### config.mk
export PLATFORM = ihp-sg13g2
export DESIGN_NAME = store_write_buffer
export DESIGN_NICKNAME = d
export VERILOG_FILES = /design/src/rtl/store_write_buffer.sv
export SDC_FILE = /design/constraint.sdc
export NUM_CORES = 1
export LEC_CHECK = 0
export BUFFER_PORTS_ARGS = -buffer_cell sg13g2_buf_2
export CELL_PAD_IN_SITES_DETAIL_PLACEMENT = 1
export CELL_PAD_IN_SITES_GLOBAL_PLACEMENT = 1
export CORE_ASPECT_RATIO = 1.75
export CORE_UTILIZATION = 53
export DETAILED_ROUTE_END_ITERATION = 6
export GPL_TIMING_DRIVEN = 0
export PLACE_DENSITY = 0.91
export SETUP_SLACK_MARGIN = 0.15
export SLEW_MARGIN = 15
export SYNTH_ARGS = -nofsm -noshare
export SYNTH_HDL_FRONTEND = slang
export SYNTH_SLANG_ARGS = --single-unit
### constraint.sdc
create_clock -name clk -period 3.45 [get_ports clk]
set_clock_uncertainty 0.2 [all_clocks]
set_input_delay 0.5175 -clock clk [delete_from_list [all_inputs] [get_ports clk]]
set_output_delay 0.5175 -clock clk [all_outputs]
set_load 0.005 [all_outputs]
### src/rtl/store_write_buffer.sv
// Posted-write buffer for write-through stores: accepts one store per cycle,
// drains the oldest entry on grant, coalesces repeat stores to the newest entry.
module store_write_buffer #(
    parameter int DEPTH = 4,
    parameter int AW    = 16,
    parameter int DW    = 16
) (
    input  logic                     clk,
    input  logic                     rst,
    input  logic                     st_valid,
    input  logic [AW-1:0]            st_addr,
    input  logic [DW-1:0]            st_data,
    output logic                     st_ready,
    output logic                     mem_req,
    output logic [AW-1:0]            mem_addr,
    output logic [DW-1:0]            mem_data,
    input  logic                     mem_grant,
    input  logic [AW-1:0]            chk_addr,
    output logic                     chk_hit,
    output logic                     empty,
    output logic [$clog2(DEPTH):0]   count
);

    localparam int PW = $clog2(DEPTH);
    localparam logic [PW:0] FULL_CNT = (PW+1)'(DEPTH);

    logic [AW-1:0] addr_q [DEPTH];
    logic [DW-1:0] data_q [DEPTH];
    logic [PW-1:0] head_q;
    logic [PW-1:0] tail_q;
    logic [PW:0]   count_q;

    logic          full;
    logic          push;
    logic          pop;
    logic          coalesce;
    logic          alloc;
    logic [PW-1:0] newest;
    logic [PW-1:0] idx;

    always_comb begin
        full     = (count_q == FULL_CNT);
        st_ready = ~full;
        mem_req  = (count_q != '0);
        empty    = (count_q == '0);
        count    = count_q;
        mem_addr = addr_q[head_q];
        mem_data = data_q[head_q];
        newest   = tail_q - 1'b1;
        push     = st_valid & ~full;
        pop      = mem_req & mem_grant;
        // A single entry that is draining this cycle can no longer absorb data.
        coalesce = push & mem_req & (st_addr == addr_q[newest])
                   & ~((count_q == (PW+1)'(1)) & pop);
        alloc    = push & ~coalesce;
    end

    // Block match over live entries only, walking from head by age.
    always_comb begin
        chk_hit = 1'b0;
        idx     = '0;
        for (int i = 0; i < DEPTH; i++) begin
            idx = head_q + PW'(i);
            if (((PW+1)'(i) < count_q) && ((addr_q[idx] >> 4) == (chk_addr >> 4)))
                chk_hit = 1'b1;
        end
    end

    always_ff @(posedge clk) begin
        if (rst) begin
            head_q  <= '0;
            tail_q  <= '0;
            count_q <= '0;
            for (int i = 0; i < DEPTH; i++) begin
                addr_q[i] <= '0;
                data_q[i] <= '0;
            end
        end else begin
            if (alloc) begin
                addr_q[tail_q] <= st_addr;
                data_q[tail_q] <= st_data;
                tail_q         <= tail_q + 1'b1;
            end
            if (coalesce)
                data_q[newest] <= st_data;
            if (pop)
                head_q <= head_q + 1'b1;
            count_q <= count_q + (PW+1)'(alloc) - (PW+1)'(pop);
        end
    end

endmodule

## Yosys cells after proc, flatten, opt, wreduce, memory -nomap -nowiden

Memories as Yosys holds them, arrays and structs flattened. A register that Yosys moved wholly into a read port is not among the register bits.
Index checks and enable logic that the tools add are counted.

- Add/subtract/negate cells: 7
- $mul: 0
- Div/mod/pow operators: 0
- $lt $le $gt $ge: 4
- Eq/ne operators: 7
- Shifts and indexed selects: 0
- Mux-type cells: 25
- Bitwise operators: 10
- Reductions and logical operators: 9

Operator list:

| operator | number |
|---|---|
| == test 12 bit | 4 |
| two-way mux 16 bit | 3 |
| OR reduction 16 bit | 3 |
| == test 16 bit | 1 |
| two-way mux 1 bit | 15 |
| two-way mux 2 bit | 7 |
| bitwise AND 1 bit | 7 |
| less-than comparator 1 x 3 -> 1 bit (first input constant) | 2 |
| less-than comparator 2 x 3 -> 1 bit (first input constant) | 2 |
| adder 2 x 1 -> 2 bit (second input constant) | 2 |
| adder 2 bit (second input constant) | 2 |
| logical AND 1 bit | 4 |
| adder 3 x 1 -> 3 bit | 1 |
| == test 3 x 1 -> 1 bit (second input constant) | 1 |
| == test 3 bit (second input constant) | 1 |
| zero test 3 bit | 1 |
| inverter 1 bit | 3 |
| nonzero test 3 bit | 1 |
| subtractor 3 x 1 -> 3 bit | 1 |
| subtractor 2 x 1 -> 2 bit (second input constant) | 1 |

- Bits in registers: 7
- Bits in latches: 0
- Memory bits (writable): 128
- ROM bits: 0
- Bits of input ports: 52
- Word-level logic and storage cells: 67
- Memories: 2

Memory list:

| name | words | bits a word | read ports | clocked after Yosys merged registers in | wr ports | line | source |
|---|---|---|---|---|---|---|---|
| addr_q | 4 | 16 | 5 | 1 | 4 | 27 | `logic [AW-1:0] addr_q [DEPTH];` |
| data_q | 4 | 16 | 1 | 1 | 4 | 28 | `logic [DW-1:0] data_q [DEPTH];` |

## Depth between registers and ports, before layout

- Depth after elaboration: 14
- Depth in mapped cells: 14
- Depth with buffers taken out: 8

## Least setup slack after synthesis

OpenSTA, ideal clock, no wires.

- Path type: register -> output
- Start point: register head_q[0]
- End point: output chk_hit
- Arrival: 1555 ps
- Setup slack: 1178 ps
- Cell stages (with the launch flop): 9
- Path through: dfrbpq_1 -> buf_1 -> buf_1 -> buf_1 -> mux4_1 -> xor2_1 -> nor4_1 -> nand4_1 -> nand4_1

- Word-level cells in the longest chain between the ends: 7
- Elaborated cells on any way between the ends: 13

Ends and longest elaborated chain:

| item | line | source |
|---|---|---|
| start: declaration | 29 | `logic [PW-1:0] head_q;` |
| start signal: assignment | 87 | `head_q <= head_q + 1'b1;` |
| adder 2 x 1 -> 2 bit | 63 | `idx = head_q + PW'(i);` |
| memory read (4 x 16 bit) * | - |  |
| == test 12 bit | 64 | `if (((PW+1)'(i) < count_q) && ((addr_q[idx] >> 4) == (chk_addr >> 4)))` |
| logical AND 1 bit | 64 |  |
| two-way mux 1 bit (2 in a row) | 64 |  |
| two-way mux 1 bit * | 64 |  |
| end: declaration | 19 | `output logic chk_hit,` |

Every way passes the cells marked *; elsewhere a longest branch is shown, timed or not.

==> implementation parameters <==
Parameter                              Value

Timing
  Shortest clock period the worst path allows after layout    3.148 ns
  Pins over their fanout limit    1
  Maximum operating frequency    approximately 0.32 GHz
  Final hold violations    0
  Slew of the pin with the lowest slew margin    between 0.5 and 0.6 ns
  Headroom to the max-slew limit    about four fifths
  Final hold slack    a little under 0.1 ns
  Number of max-slew violations in the final report    0
  RSZ-0062 raised after global routing    false
  Final setup viols    0
  Period utilisation layout    around nine tenths
  Setup total negative slack    0 ns

Logic synthesis
  Largest area contributor in the netlist    sg13g2_dfrbpq_1
  Flip-flop and latch count after synthesis    137
  Yosys top cell area share    37.93%
  Part of the Yosys area used for sequential elements    37.93%
  Top area cells in the synthesized netlist    sg13g2_dfrbpq_1 (38%), sg13g2_mux4_1 (12%), sg13g2_mux2_1 (9.6%), sg13g2_nand2_1 (8.1%), sg13g2_a21oi_1 (5.2%)
  Number of warnings printed during yosys synthesis    1
  Avg Synthesized Cell Area    between 15 and 20 um^2
  Post-Syn Area    between 15000 and 20000 um^2
  Cell variety after synth    37
  Instance count of the mapped netlist    ~1000
  Synth Flop Type    sg13g2_dfrbpq_1

Detailed routing
  Count of TritonRoute iterations in the first routing pass    4
  Highest metal layer with signal wires    Metal5
  Wire length on Metal2    29440 um
  Drt total wl    approximately 55000 um
  Via count    ~10000
  Sum of Metal4 wire segment lengths after detailed routing    between 7000 and 8000 um
  Post-route DRC    0
  Amount of wire on Metal3 after detailed routing    approximately 18000 um
  Ratio of routed vias to standard cells    between 7 and 8
  Detail Route Antenna Nets    0
  WL/cell    a little over 40 um
  Starting DRC count in detailed routing    between 900 and 1000

Global route
  Total Routing Usage GR    ~15%
  Wire length of the first global-routing pass    between 80000 and 90000 um
  Number of antenna violations at the first check in global routing    0
  Maximum number of pins on one net before global-route repair    17
  Via count of the first global-routing pass    9561
  GR Overflow Total    0

Pwr
  Standby leakage power    ~0.7 uW
  P per Cell Area    about 240 nW/um^2
  Worst ir drop on vdd    3987 uV
  Switch share    around a fifth
  Power spent charging and discharging nets    ~1100 uW
  Internal power consumption    between 4000 and 5000 uW
  Logic pwr share    ~15%
  Sequential Power Share    45.7%
  Clock group share of total power    approximately two fifths

Clocking
  Master cell of the clock root buffer    sg13g2_buf_8
  Number of clock buffers inserted by TritonCTS    49
  Number of hold buffers added after cts    0
  H-Tree Level Count    5
  Bufs on Longest Clock Path    3
  Clock slew seen by the registers of the worst setup and hold paths    around 0.030 ns
  Insertion delay to the later sink of the worst-skew pair    roughly 0.38 ns
  # clock sinks    between 100 and 150
  CTS tree    built

Setup path
  Cell breakdown of the critical path    buf_8 -> buf_16 -> buf_2 -> mux4_1 -> xnor2_1 -> nand4_1 -> nor4_2 -> buf_2 -> buf_1 -> and3_1 -> buf_8 -> nor3_1 -> nand2_1 -> buf_2 -> buf_8 -> buf_1 -> mux2_1
  Required time of the worst setup path    roughly 3.5 ns
  Worst EP arrival    ~3.2 ns
  CP bufs+invs    9
  Worst Setup Path Type    reg -> reg
  Category of the worst setup path capture point    register
  Startpoint Class    register
  Biggest cell delay along the critical path    0.30 ns
  Max Fanout on Critical Path    8
  Gate family responsible for the most delay along the worst path    buffers and inverters
  Slowest cell on crit path    sg13g2_mux4_1

Die
  Effective utilization at floorplan    a little over half
  Ports    roughly 90
  Num rows    63
  Core Box Area    32810 um^2
  Vert. Die Dim    around 280 um
  Tap cell count    0
  Area enclosed by the die boundary    ~48000 um^2
  Die width    between 150 and 200 um

Placement
  Cell area reported after detailed placement    ~20000 um^2
  Number of port buffers    about 50
  Hpwl dp    between 40000 and 50000 um
  Post-placement cell count    approximately 1300
  RD Place Congestion    between 0.5 and 0.6

Finish
  Most frequent cells in the layout    sg13g2_nand2_1 (198), sg13g2_buf_1 (157), sg13g2_dfrbpq_1 (137), sg13g2_tiehi (137), sg13g2_a21oi_1 (101)
  Number of nets in the finished design    ~1400
  Final standard cell count with taps included and fillers excluded    ~1400
  Final design instance area without fill    21220 um^2
  Synthesis-to-layout area growth    19.94%
  Antenna diode count    0
  Share of final-layout standard cells stronger than drive strength 1    between 10% and 20%
  Most common cell after layout, fill and taps aside    sg13g2_nand2_1
  Filler cells    approximately 2100

Job
  Maximum capacitance violations    0

Worst hold path
  Type of the worst min-delay path    reg -> reg

Status
  Outcome    finished, violations left
  Violations in the final reports    fanout limit
final cells by class:
type	count	area, um^2	share of cell area [%]
Sequential cell	137	6711	31.62
Buffer	122	1121	5.283
Tie cell	137	994.3	4.685
Clock buffer	49	1504	7.087
Clock inverter	9	48.99	0.2308
Inverter	29	157.9	0.7438
Multi-Input combinational cell	754	9696	45.69
Timing Repair Buffer	122	988.8	4.659
per-stage QoR:
stage	util, %	power [uW]	setup slack [ns]
after floorplan	-	2814	1.178
after global placement	58.35	2998	0.7214
after detailed placement	59.86	3050	0.1927
after CTS	64.60	5073	0.1630
after global routing	64.69	5224	0.1557
final	64.69	5092	0.3020
what timing repair did:
action,in CTS,in global routing
pin swaps,0,1
endpoints found under the setup margin,1,43
endpoints found under the hold margin,0,0
setup buffers,0,3
gates resized for setup,1,4
worst paths after layout:
kind                                       to           from  cells past startpoint  slack (ns)
worst max-delay path            addr_q[1][12]      tail_q[0]                     17        0.30
worst min-delay path            data_q[1][13]  data_q[1][13]                      2         0.1
worst max register to register  addr_q[1][12]      tail_q[0]                     17        0.30
worst min register to register  data_q[1][13]  data_q[1][13]                      2         0.1
Yosys cell counts, types with 28 or more instances:
master           instances
sg13g2_mux2_1           94
sg13g2_nand2b_1         35
sg13g2_dfrbpq_1        137
sg13g2_a21oi_1         101
sg13g2_buf_1            92
sg13g2_xor2_1           32
sg13g2_a221oi_1         42
sg13g2_nor2b_1          28
sg13g2_xnor2_1          40
sg13g2_mux4_1           54
sg13g2_inv_1            29
sg13g2_nand2_1         198
layer usage:
layer   track usage [%]  vias to the layer above
Metal5                0                        -
Metal1                -                     4324
Metal2            44.70                     4740
Metal3            16.82                      708
Metal4            4.072                       10
registers in the layout, summed over array words and instances (netlist names), named ones only:
signal and cells:
addr_q 64, head_q 2, tail_q 2, count 3
data_q 64
cells by family after synthesis:
logic type,count (synthesis),synth area share [%]
AND/OR/NAND/NOR,351,16.62
AO/OA/AOI/OAI,183,11.00
buffers and inverters,151,7.229
multiplexers,148,21.27
flip-flops,137,37.93
XOR/XNOR,72,5.907
other,1,0.04102
power by group through the flow:
stage                     clock network, uW  registers [uW]  logic, uW
after global routing                   2100            2330        790
final                                  2020            2330        742
after detailed placement                  0            2340        713
after global placement                    0            2330        664
after CTS                              2020            2320        729
after floorplan                           0            2310        502
tightest hold or removal path, stage by stage, from the launching register on:
cell and delay (ns):
sg13g2_dfrbpq_1 0.17, sg13g2_nand2_1 0.04, sg13g2_a21oi_1 0.05
Power figures use the tool's default switching activity.
